===== src/rtl/sev_seg_capture.sv =====
// sev_seg_capture: recovers hex digits from an active-low abcdefg pad bus and delivers them through a one-deep valid/ready buffer.
// Optional macro SEV_SEG_CAPTURE_ERRCNT_EN adds a saturating illegal-glyph counter on err_count.
module sev_seg_capture #(
    parameter int STABLE_CYCLES = 4
) (
    input  logic       clk,
    input  logic       rst_n,
    input  logic [6:0] seg_n,
    input  logic       out_ready,
    input  logic       ovf_clr,
    output logic       out_valid,
    output logic [3:0] out_digit,
    output logic       out_err,
`ifdef SEV_SEG_CAPTURE_ERRCNT_EN
    output logic [7:0] err_count,
`endif
    output logic       overflow
);

    localparam logic [7:0] CNT_MAX = 8'(STABLE_CYCLES - 1);
    localparam logic [6:0] BLANK   = 7'h7F;

    typedef enum logic {TRACK, SETTLED} state_t;

    state_t     state_q, state_d;
    logic [6:0] sync1_q, sync1_d;
    logic [6:0] sync_q, sync_d;
    logic [6:0] cand_q, cand_d;
    logic [6:0] last_q, last_d;
    logic [7:0] cnt_q, cnt_d;
    logic       out_valid_q, out_valid_d;
    logic [3:0] out_digit_q, out_digit_d;
    logic       out_err_q, out_err_d;
    logic       overflow_q, overflow_d;

    logic [3:0] dec_digit;
    logic       dec_err;
    logic       commit;
    logic       new_pattern;
    logic       emit;
    logic       buf_free;

    always_comb begin
        dec_digit = 4'h0;
        dec_err   = 1'b0;
        case (cand_q)
            7'b0000001: dec_digit = 4'h0;
            7'b1001111: dec_digit = 4'h1;
            7'b0010010: dec_digit = 4'h2;
            7'b0000110: dec_digit = 4'h3;
            7'b1001100: dec_digit = 4'h4;
            7'b0100100: dec_digit = 4'h5;
            7'b0100000: dec_digit = 4'h6;
            7'b0001111: dec_digit = 4'h7;
            7'b0000000: dec_digit = 4'h8;
            7'b0000100: dec_digit = 4'h9;
            7'b0001000: dec_digit = 4'hA;
            7'b1100000: dec_digit = 4'hB;
            7'b0110001: dec_digit = 4'hC;
            7'b1000010: dec_digit = 4'hD;
            7'b0110000: dec_digit = 4'hE;
            7'b0111000: dec_digit = 4'hF;
            default:    dec_err   = 1'b1;
        endcase
    end

    // Stability tracker: a pattern must survive STABLE_CYCLES clocks in cand before it commits.
    always_comb begin
        sync1_d = seg_n;
        sync_d  = sync1_q;
        state_d = state_q;
        cand_d  = cand_q;
        cnt_d   = cnt_q;
        commit  = 1'b0;
        case (state_q)
            TRACK: begin
                if (sync_q != cand_q) begin
                    cand_d = sync_q;
                    cnt_d  = 8'd0;
                end else if (cnt_q < CNT_MAX) begin
                    cnt_d = cnt_q + 8'd1;
                end else begin
                    commit  = 1'b1;
                    state_d = SETTLED;
                end
            end
            SETTLED: begin
                if (sync_q != cand_q) begin
                    cand_d  = sync_q;
                    cnt_d   = 8'd0;
                    state_d = TRACK;
                end
            end
            default: state_d = TRACK;
        endcase
    end

    // Blank updates last without emitting, so a digit repeated across a blank is reported again.
    always_comb begin
        new_pattern = commit && (cand_q != last_q);
        emit        = new_pattern && (cand_q != BLANK);
        buf_free    = !out_valid_q || out_ready;
        last_d      = new_pattern ? cand_q : last_q;
        out_valid_d = out_valid_q;
        out_digit_d = out_digit_q;
        out_err_d   = out_err_q;
        overflow_d  = ovf_clr ? 1'b0 : overflow_q;
        if (emit && buf_free) begin
            out_valid_d = 1'b1;
            out_digit_d = dec_digit;
            out_err_d   = dec_err;
        end else if (emit) begin
            overflow_d = 1'b1;
        end else if (out_valid_q && out_ready) begin
            out_valid_d = 1'b0;
        end
    end

    always_ff @(posedge clk or negedge rst_n) begin
        if (!rst_n) begin
            state_q     <= TRACK;
            sync1_q     <= BLANK;
            sync_q      <= BLANK;
            cand_q      <= BLANK;
            last_q      <= BLANK;
            cnt_q       <= 8'd0;
            out_valid_q <= 1'b0;
            out_digit_q <= 4'h0;
            out_err_q   <= 1'b0;
            overflow_q  <= 1'b0;
        end else begin
            state_q     <= state_d;
            sync1_q     <= sync1_d;
            sync_q      <= sync_d;
            cand_q      <= cand_d;
            last_q      <= last_d;
            cnt_q       <= cnt_d;
            out_valid_q <= out_valid_d;
            out_digit_q <= out_digit_d;
            out_err_q   <= out_err_d;
            overflow_q  <= overflow_d;
        end
    end

`ifdef SEV_SEG_CAPTURE_ERRCNT_EN
    logic [7:0] err_count_q, err_count_d;

    // Dropped commits count too; an increment in the clearing cycle still lands.
    always_comb begin
        err_count_d = ovf_clr ? 8'd0 : err_count_q;
        if (emit && dec_err && (err_count_d != 8'hFF)) begin
            err_count_d = err_count_d + 8'd1;
        end
    end

    always_ff @(posedge clk or negedge rst_n) begin
        if (!rst_n) begin
            err_count_q <= 8'd0;
        end else begin
            err_count_q <= err_count_d;
        end
    end

    assign err_count = err_count_q;
`endif

    assign out_valid = out_valid_q;
    assign out_digit = out_digit_q;
    assign out_err   = out_err_q;
    assign overflow  = overflow_q;

endmodule


===== config.mk =====
export PLATFORM = ihp-sg13g2
export DESIGN_NAME = sev_seg_capture
export DESIGN_NICKNAME = d
export VERILOG_FILES = /design/src/rtl/sev_seg_capture.sv
export SDC_FILE = /design/constraint.sdc
export NUM_CORES = 1
export LEC_CHECK = 0
export ABC_AREA = 1
export BUFFER_PORTS_ARGS = -buffer_cell sg13g2_buf_2
export CORE_UTILIZATION = 32
export CTS_CLUSTER_DIAMETER = 30
export CTS_CLUSTER_SIZE = 7
export DETAILED_ROUTE_END_ITERATION = 7
export MAX_ROUTING_LAYER = Metal4
export PLACE_DENSITY_LB_ADDON = 0.25
export SLEW_MARGIN = 0
export SYNTH_ARGS = -nofsm -noshare
export SYNTH_HDL_FRONTEND = slang
export SYNTH_SLANG_ARGS = --single-unit

===== constraint.sdc =====
create_clock -name clk -period 3.31 [get_ports clk]
set_input_delay 0.662 -clock clk [delete_from_list [all_inputs] [get_ports clk]]
set_output_delay 0.662 -clock clk [all_outputs]
set_load 0.02 [all_outputs]

==> results summary, run 1 <==
The run finished with clean final reports. The count of buffering cells on the critical path with inverters included came out at 1. The number of buffers created by CTS came out at 9. The number of violations reported at the end of detailed-routing iteration 0 came out at 52. Across the run, the number of max-cap violations was 0. The fraction of power consumed by the clock network is 0.217.

The via count of the first global-routing pass is between 1k and 1.5k. The net count of the finished layout is 267. The total clock sinks is 44. The worst clock skew is roughly 0.0039 ns.

The data required time at the worst endpoint is 3.40 ns. The initial standard-cell utilization of the core is 0.3286. Ranked by total cell area, the synthesized netlist is headed by sg13g2_dfrbpq_1 57%, sg13g2_nand2_1 9.3%, sg13g2_nor2_1 7.0%. The cell class contributing the biggest share of worst-path delay is simple AND/OR/NAND/NOR gates. The number of well taps is 0.

The achievable frequency is 0.7212 GHz. The synthesized netlist contains 24 unique library cells. The I/O pin total is 18. The ratio of cells with drive above 1 in the final layout is 0.1202. The worst hold margin is 0.1930 ns.

The placeable core area came out at around 11000 sq um. The worst slew margin relative to its limit is 0.8601. The core utilization of the finished layout came out at 0.3475. The height of the die came out at 143.3 um. After detailed routing, the number of vias per cell comes to 5.519. The sum of negative setup slack is 0 ns. The die width came out at between 100 and 150 um. The master cell of the clock root buffer is sg13g2_buf_4. The number of antenna diodes in the final layout is 0.

The netlist area before placement came out at 3756 sq um. The first global-routing pass estimated 8388 um of wire. The share of the yosys chip area belonging to registers came out at 0.5739. The top cell types in the final layout, fill and taps aside, are 48 x sg13g2_nand2_1, 44 x sg13g2_dfrbpq_1, 36 x sg13g2_nor2_1. The count of input and output buffers is 17. Setup repair after global routing left no endpoint under its margin. The area of the multi-input gates is between 1000 and 1500 sq um. The switching power is 143.4 uW. The sum of routed wire length over all layers is 5031 um. Entering global routing, the biggest net connects 9 pins. The detailed-router iteration count before antenna repair is 4. The total routing usage reported by global routing is 0.05237.

The share of the clock period used by the worst path after layout is 0.4189. At the later pin of the worst-skew pair, clock insertion delay measures 0.23 ns. The HPWL after detailed placement is 3906 um.

The synthesis-to-finish area growth is 5.749%. The kind of path behind the tightest hold check is reg2reg. The total of warnings raised by yosys came out at 1. Post-CTS repair changed the size of 0 cells. The count of fill cells added during filler insertion is 751. The sequential share of power came out at 0.743. The share of the synthesized area in the top cell type is 0.5739. The die area is 20540 sq um.

Dividing total power by cell area gives a power density of 249.8 nW/um^2. The global-route congestion overflow total came out at 0. The maximum root-to-sink buffer count is 2. The internal power is 848.0 uW. The net count of the mapped netlist came out at 242.

The number of synthesized register bits is 44. The critical path in this run is classified as reg2reg. On the worst path, the slowest cell contributes a delay of between 0.2 and 0.3 ns.

The worst setup path is captured at a flop. The CTS H-tree depth is 3. By instance count, the cell type seen most on the critical path is sg13g2_nand2_1.

The max-fanout violation count came out at 0. In this run the worst path has a maximum fanout of 8. Clock-pin slew was measured on the worst setup and hold paths at ~0.04 ns. The overall via count from detail_route is 1424. The post-CTS setup buffer count came out at 0.

In the synthesized netlist, the number of instances is 231. The power consumption came out at 991.9 uW. The post-synthesis area per instance is around 16 sq um. Setup violations remaining at the end of the flow were counted as 0. The number of antenna violations at the first check in global routing came to 0.

The number of hold violations in the final report is 0. The remaining routing DRC violations is 0. The worst-margin pin slew came out at approximately 0.35 ns. The routed wire length per instance is a little under 20 um.

The sort of element at the start of the critical path is a flop. The data arrival time at the worst-slack endpoint is 1.47 ns. The library cell used most frequently in the layout, excluding fill and tap cells, is sg13g2_nand2_1.

The sequential cell area is 2156 sq um. The post-detailed-route count of antenna-violating nets came out at 0. The final critical delay including setup and external delays is approximately 1.4 ns. The switching share of power came out at 0.1446. The number of placement rows is 28. TritonCTS built the clock tree.

The largest total area in the synthesized netlist belongs to sg13g2_dfrbpq_1. The critical-path cell with the highest stage delay is sg13g2_dfrbpq_1. The share of total power dissipated in combinational logic is 0.040.

The standby leakage power is around 0.48 uW. Prior to clock tree synthesis, the placed netlist has a worst setup slack of 1.661 ns. The number of buffers inserted for hold repair after clock tree synthesis is 0. The signal on the critical path passes through xnor2_1 > nand2_1 > nor2_2 > nand2_2 > nor2b_2 > nand2_1 > buf_1 > o21ai_1. The worst path setup slack after routing is between 1.5 and 2 ns. The final count of pins violating max slew came out at 0. The maximum resistive drop on vdd is 1.052 mV. At the end of routability-driven placement, the weighted congestion stood at 0.5759.
stage by stage:
step                      area [sq um]  cells
after global placement            3819    245
after global routing              3972    258
after detailed placement          3819    245
final                             3972    258
after CTS                         3972    258
after floorplan                   3756    231
cells by family after synthesis:
logic type      Yosys count  share of synthesized area
buf+inv                  39                    0.08116
xor+xnor                 14                    0.05411
simple gates            122                     0.2594
compound gates           11                    0.02657
mux                       1                   0.004831
flops                    44                     0.5739
final cells by class:
cell class | count | area share
inverters | 27 | 0.03746
multi-input cells | 148 | 0.3262
flip-flops and latches | 44 | 0.5427
clock buffers | 9 | 0.03289
repair buffers | 26 | 0.05528
clock inverters | 4 | 0.005482
power by group through the flow:
stage | sequential, uW | clock [uW] | combinational [uW]
finish | 737 | 215 | 39.3
global route | 738 | 243 | 45.0
CTS | 737 | 225 | 40.2
detailed placement | 746 | 0 | 39.7
global placement | 746 | 0 | 40.1
floorplan | 744 | 0 | 29.1
state kept, by name, indices dropped and copies added (netlist names):
| name | count |
|---|---|
| cnt_q | 8 |
| cand_q | 7 |
| last_q | 7 |
| sync1_q | 7 |
| sync_q | 7 |
| out_digit | 4 |
| out_err | 1 |
| out_valid | 1 |
| overflow | 1 |
| state_q | 1 |
synthesized netlist by cell type:
| cell type | n |
|---|---|
| sg13g2_dfrbpq_1 | 44 |
| sg13g2_nand3b_1 | 1 |
| sg13g2_inv_1 | 26 |
| sg13g2_nor2_2 | 2 |
| sg13g2_o21ai_1 | 7 |
| sg13g2_a21oi_1 | 4 |
| sg13g2_nor2_1 | 36 |
| sg13g2_nand4_1 | 2 |
| sg13g2_nand3_1 | 14 |
| sg13g2_buf_16 | 1 |
| sg13g2_buf_8 | 1 |
| sg13g2_inv_2 | 1 |
| sg13g2_nor2b_1 | 7 |
| sg13g2_nor4_1 | 2 |
| sg13g2_xnor2_1 | 8 |
| sg13g2_nor2b_2 | 1 |
| sg13g2_nand2_2 | 1 |
| sg13g2_nand2_1 | 48 |
| sg13g2_xor2_1 | 6 |
| sg13g2_buf_1 | 8 |
| sg13g2_nor3_1 | 6 |
| sg13g2_mux2_1 | 1 |
| sg13g2_nand2b_1 | 2 |
| sg13g2_buf_4 | 2 |
final timing paths:
path	slack (ns)	end	from	cells after the start
setup / recovery	1.92	last_q[0]$_DFFE_PN1P_	cand_q[2]$_DFFE_PN1P_	8
hold / removal	0.19	sync_q[4]$_DFF_PN1_	sync1_q[4]$_DFF_PN1_	0
setup reg to reg	1.92	last_q[0]$_DFFE_PN1P_	cand_q[2]$_DFFE_PN1P_	8
hold reg to reg	0.19	sync_q[4]$_DFF_PN1_	sync1_q[4]$_DFF_PN1_	0
max in group asynchronous	1.94	out_digit[3]$_DFFE_PN0P_	rst_n	4
min in group asynchronous	0.66	sync1_q[4]$_DFF_PN1_	rst_n	1
worst register-to-register path, stage by stage (launching register included):
cell and delay [ns]:
sg13g2_dfrbpq_1 0.28, sg13g2_xnor2_1 0.13, sg13g2_nand2_1 0.08, sg13g2_nor2_2 0.09, sg13g2_nand2_2 0.12, sg13g2_nor2b_2 0.09
sg13g2_nand2_1 0.16, sg13g2_buf_1 0.18, sg13g2_o21ai_1 0.12
routing by layer:
layer   wire (um)  track usage  vias up  share of wire
Metal1          -            -      798              -
Metal2       2744      0.09153      616           0.55
Metal3       2267      0.06258       10           0.45
Metal4         19            0        0         0.0038
Metal5          0            -        -              0
(Power assumes the default switching activity.)
==> inputs of run 2 (changes only) <==
--- a/config.mk
+++ b/config.mk
@@ -5,7 +5,7 @@
 export SDC_FILE = /design/constraint.sdc
 export NUM_CORES = 1
 export LEC_CHECK = 0
-export ABC_AREA = 1
+export ABC_AREA = 0
 export BUFFER_PORTS_ARGS = -buffer_cell sg13g2_buf_2
 export CORE_UTILIZATION = 32
 export CTS_CLUSTER_DIAMETER = 30
==> constraint.sdc (replaced) <==
create_clock -name clk -period 1.3 [get_ports clk]
set_input_delay 0.26 -clock clk [delete_from_list [all_inputs] [get_ports clk]]
set_output_delay 0.26 -clock clk [all_outputs]
set_load 0.02 [all_outputs]
==> run 2 against run 1 <==
Non-clock buffer count up 22. Count of clock-buffer cells in the layout unchanged. Combinational power rose to 3.0 times the previous value. Maximum frequency up 7.3%. Utilization up 3.3 points. Sequential share of layout area down 0.94 points. Setup slack worse by 1.9 ns. Final cell count down 11%. Global-route usage up 0.19 points. Final area up 2.3%. Total power rose to 2.5 times the previous value. Clock power rose to 2.6 times the previous value. Critical path type unchanged. Largest cell class unchanged.
==> results summary, run 2 <==
The run finished with clean final reports. The HPWL after detailed placement is 3805 um. After detailed routing, the number of vias per cell comes to 5.674. The clock-pin slew on the worst setup and hold paths is 0.04 ns. The worst hold path passes through 2 cells. The CTS H-tree depth came out at 3. The initial standard-cell utilization of the core came out at 0.3318.

Setup repair after global routing could not meet its margin everywhere. The I/O pin total came out at 18. The power consumption came out at 2522 uW. The number of antenna violations at the first check in global routing was 0. The first detailed-routing pass took 4 iterations. Summed over all layers, the routed wires come to approximately 5100 um. The fraction of power consumed by the clock network is 0.219. The source of the worst hold timing path is seg_n[6]. The number of hold violations in the final report came to 0.

The count of fill cells added during filler insertion came out at 686. The number of well taps came out at 0. Summed over all nets, the switching power comes to 367.8 uW. The die area came out at 19660 sq um.

The critical-path maximum fanout came out at 5. Port buffering added 17 buffers. The count of endpoints failing setup in the final report is 0. The routed wire length per instance came out at 22.07 um.

The via count of the first global-routing pass was 1400. The number of max-cap violations is 0. cnt_q holds more flip-flops than any other register. After the last flow step, the layout net total stands at 239. The endpoint of the most critical register-to-register path is out_digit[2]$_DFFE_PN0P_.

Yosys attributes the largest share of cell area to sg13g2_dfrbpq_1 61%, sg13g2_mux2_1 4.6%, sg13g2_xnor2_1 3.3%. The die width came out at approximately 140 um. The sequential cell area is 2166 sq um. The clock latency on the worst-skew pair is ~0.22 ns. Among all cell types in the netlist, the one instantiated most often is sg13g2_dfrbpq_1. Of the synthesized area, sequential elements account for 0.6083. The routability-driven placement congestion ratio came out at about 0.57. After layout, the worst setup slack is 0.007831 ns.

The switching share of power came out at 0.1458. The tree built by TritonCTS fans out to 44 sinks. The wire length on Metal2 came out at 2880 um. The area growth from synthesis to layout is 14.64%. The final cell count without fillers is 230. The data required time at the worst endpoint is 1.40 ns. The achievable frequency came out at slightly below 0.8 GHz.

The number of synthesized register bits came out at 44. The maximum root-to-sink buffer count is 2. The flip-flop count of the largest register, all copies and words added is 8. The number of antenna diodes is 0.

On the final layout, the worst clock skew is 0.005462 ns. The largest net degree at the start of global routing is 9. The sequential share of power came out at 0.734. The total routing usage reported by global routing is 0.05428.

Among all flip-flop cells after synthesis, the most frequent one is sg13g2_dfrbpq_1. The data arrival time at the worst-slack endpoint came out at 1.40 ns. The final design instance area without fill is 4062 sq um.

The worst register-to-register path begins at cand_q[1]$_DFFE_PN1P_. The area of the multi-input gates is ~1200 sq um. The floorplan step set the die height to 140.2 um.

The number of placement rows came out at 27. The count of cells along the worst register-to-register path came out at 8. In the detailed route, the total length drawn on Metal4 is 37 um. The share of the clock period used by the worst path after layout came out at 0.9940. In this run the remaining antenna-violating nets after routing total 0. By startpoint and endpoint, the worst setup path is classified as reg2reg. The path with the worst hold slack has its endpoint at sync1_q[6]$_DFF_PN1_. The standby leakage power is roughly 0.43 uW. The final count of pins violating max slew is 0. The number of violations reported at the end of detailed-routing iteration 0 came out at ~100. The tightest min-delay check is of the in2reg type. The share of the synthesized area in the top cell type came out at 0.6083.

The number of buffers inserted for hold repair after clock tree synthesis came out at 0. The total of warnings raised by yosys is 1. The maximum resistive drop on vdd is around 4 mV. In this run, placement finished with an instance count of 214. The first global-routing pass estimated 8546 um of wire. In the layout the commonest cells are 38 x sg13g2_dfrbpq_1, 27 x sg13g2_buf_2, 16 x sg13g2_inv_1, 16 x sg13g2_buf_1. Prior to clock tree synthesis, the placed netlist has a worst setup slack of -0.02950 ns. The post-synthesis area per instance is 19.26 sq um. Power spread over the standard cell area amounts to between 600 and 700 nW/um^2. The unique cell type count in the Yosys netlist is 22. The worst reg-to-reg setup slack is 0.008 ns. In this run the tightest slew margin relative to its limit is 0.9185. After synthesis, the most frequently instantiated cells are 44 x sg13g2_dfrbpq_1, 14 x sg13g2_buf_1, 12 x sg13g2_inv_1, 11 x sg13g2_o21ai_1, 10 x sg13g2_and2_1. The global-route congestion overflow total came out at 0.

The internal power is between 2000 and 2500 uW. The remaining routing DRC violations is 0. The routed design uses 2159 um of Metal3 wire. Synthesis handed over a netlist of 184 instances. The placed instances occupy a cell area of ~3800 sq um. The sort of element at the start of the critical path is a flop. The worst hold margin is 0.1427 ns. The kind of capture point of the worst setup path is a flop. The number of buffers created by CTS came out at 9. The part of the power in combinational logic is 0.047. The net count of the mapped netlist came out at 195. The core region is 10680 sq um. Leaving out fill and tap cells, the most frequent cell in the layout is sg13g2_dfrbpq_1. Of the cells placed in the final design, the portion with a size suffix greater than 1 is 0.2174.

The worst-margin pin slew is 0.2044 ns. The cell taking the most area after synthesis is sg13g2_dfrbpq_1. The overall via count from detail_route came out at 1305.

The cell sitting at the root of the clock tree is a sg13g2_buf_4. The clock tree from TritonCTS is done. Counting I/O delays and the setup requirement, the final critical path takes 1.292 ns.

The max-fanout violation count is 0. In this run the cell area of the synthesized design comes to 3544 sq um.
run 2: cell families after synthesis:
logic type                Yosys count  synth area share
and+or+nand+nor                    69            0.1792
AOI/OAI and AO/OA                  19           0.04965
xor gates and xnor gates           16           0.06554
muxes                               9           0.04608
buffers and inverters              27           0.05120
DFF                                44            0.6083
run 2: metrics by stage:
step,utilization,setup TNS (ns)
final,0.3804,0
after global placement,0.3598,-0.08352
after CTS,0.3767,-0.01714
after detailed placement,0.3598,-0.1457
after floorplan,-,-0.8307
after global routing,0.3804,-0.6147
run 2: per-layer routing:
metal | track usage | vias up | part of all wire
Metal5 | - | - | 0
Metal4 | 0 | 0 | 0.0073
Metal3 | 0.05910 | 13 | 0.43
Metal2 | 0.1022 | 562 | 0.57
Metal1 | - | 730 | -
run 2: area by class of cell:
| type | count | area share |
|---|---|---|
| Inverter | 12 | 0.01608 |
| Clock inverter | 4 | 0.005360 |
| Clock buffer | 9 | 0.03216 |
| Timing Repair Buffer | 48 | 0.1134 |
| Sequential cell | 44 | 0.5333 |
| Multi-Input combinational cell | 113 | 0.2997 |
run 2: worst max-delay path, cell delays in order (launching register included):
cell	delay, ns
sg13g2_dfrbpq_2	0.20
sg13g2_xnor2_1	0.10
sg13g2_nand4_1	0.14
sg13g2_nor4_2	0.15
sg13g2_nand4_1	0.12
sg13g2_buf_2	0.11
sg13g2_nor3_2	0.11
sg13g2_buf_8	0.11
sg13g2_mux2_1	0.15
run 2: timing repair:
action | CTS | global route
setup buffers | 3 | 2
gates resized for setup | 3 | 8
endpoints found under the setup margin | 7 | 22
pin swaps | 4 | 4
run 2: how the worst max path moves through the flow:
stage	endpoint	depth (start not counted)	slack, ns	start
floorplan	out_digit[0]$_DFFE_PN0P_	6	-0.12	cand_q[6]$_DFFE_PN1P_
global placement	out_err$_DFFE_PN0P_	7	-0.02	sync_q[6]$_DFF_PN1_
detailed placement	out_digit[0]$_DFFE_PN0P_	7	-0.03	cand_q[6]$_DFFE_PN1P_
CTS	out_digit[2]$_DFFE_PN0P_	7	-0.01	cand_q[4]$_DFFE_PN1P_
global route	out_digit[2]$_DFFE_PN0P_	8	-0.11	sync_q[4]$_DFF_PN1_
finish	out_digit[2]$_DFFE_PN0P_	8	0.008	cand_q[1]$_DFFE_PN1P_
run 2: power groups by stage:
stage,logic (uW),registers (uW),clock network (uW)
CTS,119,1850,573
floorplan,67.5,1870,0
global placement,117,1870,0
detailed placement,117,1870,0
global route,134,1850,623
finish,119,1850,553
==> inputs of run 3 (changes only) <==
--- a/config.mk
+++ b/config.mk
@@ -11,8 +11,10 @@
 export CTS_CLUSTER_DIAMETER = 30
 export CTS_CLUSTER_SIZE = 7
 export DETAILED_ROUTE_END_ITERATION = 7
+export GPL_TIMING_DRIVEN = 0
 export MAX_ROUTING_LAYER = Metal4
 export PLACE_DENSITY_LB_ADDON = 0.25
+export RECOVER_POWER = 100
 export SLEW_MARGIN = 0
 export SYNTH_ARGS = -nofsm -noshare
 export SYNTH_HDL_FRONTEND = slang
==> run 3 against run 2 <==
The run now ends with setup timing unresolved. Via count up 8.0%. Count of clock-buffer cells in the layout unchanged. Total power rose by 1.4%. Setup slack worse by 0.085 ns. First-iteration DRC count fell by 25%. Critical path type unchanged. Non-clock buffer count up 13. Critical path depth grew 2. Global-route usage is 0.42 points higher. Combinational power is 20% higher. Final cell count is 5.7% higher.
==> results summary, run 3 (synthesis gave the netlist of run 2 again) <==
The library cells used most frequently in the layout, excluding fill and tap cells, are 40 x sg13g2_buf_1, 38 x sg13g2_dfrbpq_1, 16 x sg13g2_inv_1. The analysis attributes to cell leakage a power of 0.4234 uW. After the last flow step, the layout net total stands at 252. The number of max-cap violations is 0. The number of antenna diodes is 0. The worst clock skew came out at between 0.007 and 0.008 ns. The checks that failed: setup timing. The number of well taps came out at 0. The worst setup path is launched from a flop. The library cell used most frequently in the layout, excluding fill and tap cells, is sg13g2_buf_1. The power consumption came out at 2558 uW.

Wires add up to 5515 um. The remaining routing DRC violations came out at 0. The number of placement rows came out at 27. The HPWL after detailed placement came out at 3924 um. For the worst flop-to-flop path, the logic depth is 10. The kind of capture point of the worst setup path is a flop.

The routed wire length per instance is 22.70 um. The number of violations reported at the end of detailed-routing iteration 0 is 77. The total routing usage reported by global routing came out at 0.05851. The slowest stage of the critical path belongs to the cell sg13g2_dfrbpq_2.

The final count of pins violating max slew came out at 0. Wire segments on Metal3 add up to 2413 um in the final route. The clock latency on the worst-skew pair came out at 0.23 ns. The flip-flop count of the largest register, all copies and words added came out at 8.

The global-route congestion overflow total came out at 0. Dividing total power by cell area gives a power density of 600.7 nW/um^2. The routed design uses around 280 um of Metal4 wire. The clock-pin slew on the worst setup and hold paths is 0.05 ns.

The clock drives 44 sinks. The area growth from synthesis to layout is 20.17%. The ratio of routed vias to standard cells is between 5 and 6. The sum of negative setup slack came out at -0.6771 ns. The height of the die is 140.2 um. The maximum resistive drop on vdd came out at approximately 5.9 mV. The max-fanout violation count is 0.

The share of the clock period used by the worst path after layout came out at 1.060. Entering global routing, the biggest net connects 9 pins. The die area came out at 19660 sq um. The count of buffering cells on the critical path with inverters included came out at 5.

The count of endpoints failing setup in the final report came out at 12. The cell family contributing the most delay on the critical path is simple AND/OR/NAND/NOR gates. The largest stage delay on the critical path came out at about 0.2 ns.

The min-delay analysis places its worst path in the category in2reg. The flow ran to the end, but the final reports show violations. Counting flops per register, the top entry is cnt_q. The ratio of cells with drive above 1 in the final layout came out at 0.1728. The number of buffers created by CTS came out at 9. The worst path setup slack after routing came out at -0.07748 ns.

For this configuration, the core starts out at a cell density of 0.3318. The master cell of the clock root buffer is sg13g2_buf_4. After detailed routing, the wire length on Metal2 is 2820 um.

The via count of the first global-routing pass is roughly 1.5k. STA puts the critical path data arrival time at ~1.5 ns. The count of input and output buffers is 17. The placeable core area came out at 10680 sq um. The CTS H-tree depth came out at 3. The first-pass GRT wire length is ~9000 um. Setup repair after global routing could not meet its margin everywhere. Once placement finished, the instance area stood at ~3800 sq um.

At the pin with the least slew margin, the transition time is 0.2540 ns. The data required time at the worst endpoint came out at around 1.4 ns. The routability-driven placement congestion ratio is 0.5667. The highest routing layer actually used is Metal4. The count of nets left with antenna violations once routing finished came out at 0. The detailed-router iteration count before antenna repair is 4.

TritonCTS built the clock tree. The final design instance area without fill came out at 4258 sq um. The maximum root-to-sink buffer count came out at 2. Of all nets on the critical path, the largest fanout is 3. In this run the tightest slew margin relative to its limit is 0.8987. The floorplan step set the die width to 140.2 um. The worst hold path stage count is 2. The final critical delay including setup and external delays is 1.377 ns. The overall via count from detail_route is 1409. The number of antenna violations at the first check in global routing came to 0. The critical path goes through buf_8 > buf_16 > xor2_1 > nor4_2 > nand4_1 > nand4_1 > buf_1 > buf_8 > buf_1 > mux2_1. The worst setup path is of the reg2reg kind. The I/O pin total came out at 18.

Timing would allow up to 0.7260 GHz. The number of hold violations in the final report came out at 0. Counting buffers and inverters, the worst setup path is 10 cells deep.
[run 3: metal layers]
layer,track usage,vias to the layer above
Metal1,-,757
Metal2,0.1089,611
Metal3,0.06468,41
Metal4,0,0
Metal5,-,-
[run 3: path summary, 6_finish.rpt]
kind	to	startpoint	slack, ns
worst max-delay path	last_q[3]$_DFFE_PN1P_	cand_q[4]$_DFFE_PN1P_	-0.08
worst min-delay path	sync1_q[3]$_DFF_PN1_	seg_n[3]	0.13
worst max register to register	last_q[3]$_DFFE_PN1P_	cand_q[4]$_DFFE_PN1P_	-0.08
worst min register to register	sync_q[1]$_DFF_PN1_	sync1_q[1]$_DFF_PN1_	0.20
max in group asynchronous	sync1_q[1]$_DFF_PN1_	rst_n	0.32
min in group asynchronous	overflow$_DFF_PN0_	rst_n	0.40
[run 3: cell type report]
class	count	area, sq um
timing repair buffer	46	480.8
clock inverter	4	21.77
inverter	12	65.32
clock buffer	9	130.6
fill	666	6421
multi-input combinational	113	1228
sequential	44	2166
buffer	15	165.1
[run 3: where the power goes]
group          switching (uW)  internal (uW)
clock network             302            263
registers                10.4           1840
logic                    75.5           67.2
total                     388           2170
[run 3: through the flow]
step	utilization	hold WS, ns	setup WS (ns)	cells
after CTS	0.3857	0.1196	-0.1181	237
final	0.3987	0.1279	-0.07748	243
after global routing	0.3987	0.09768	-0.2048	243
after floorplan	-	0.1836	-0.1232	184
after detailed placement	0.3575	0.1842	-0.4484	217
after global placement	0.3466	0.1842	-0.4668	201
[run 3: worst register-to-register path, delay by kind of cell (launching register included)]
family / cells / stage delay (ns)
DFF: 1 / 0.20
muxes: 1 / 0.16
xor gates and xnor gates: 1 / 0.11
and+or+nand+nor: 3 / 0.41
buffers and inverters: 5 / 0.39
[run 3: what timing repair did]
action	CTS	global route
pin swaps	7	9
setup buffers	7	6
resized for setup	17	15
cloned	0	0
endpoints found under the setup margin	14	22
hold buffers	0	0
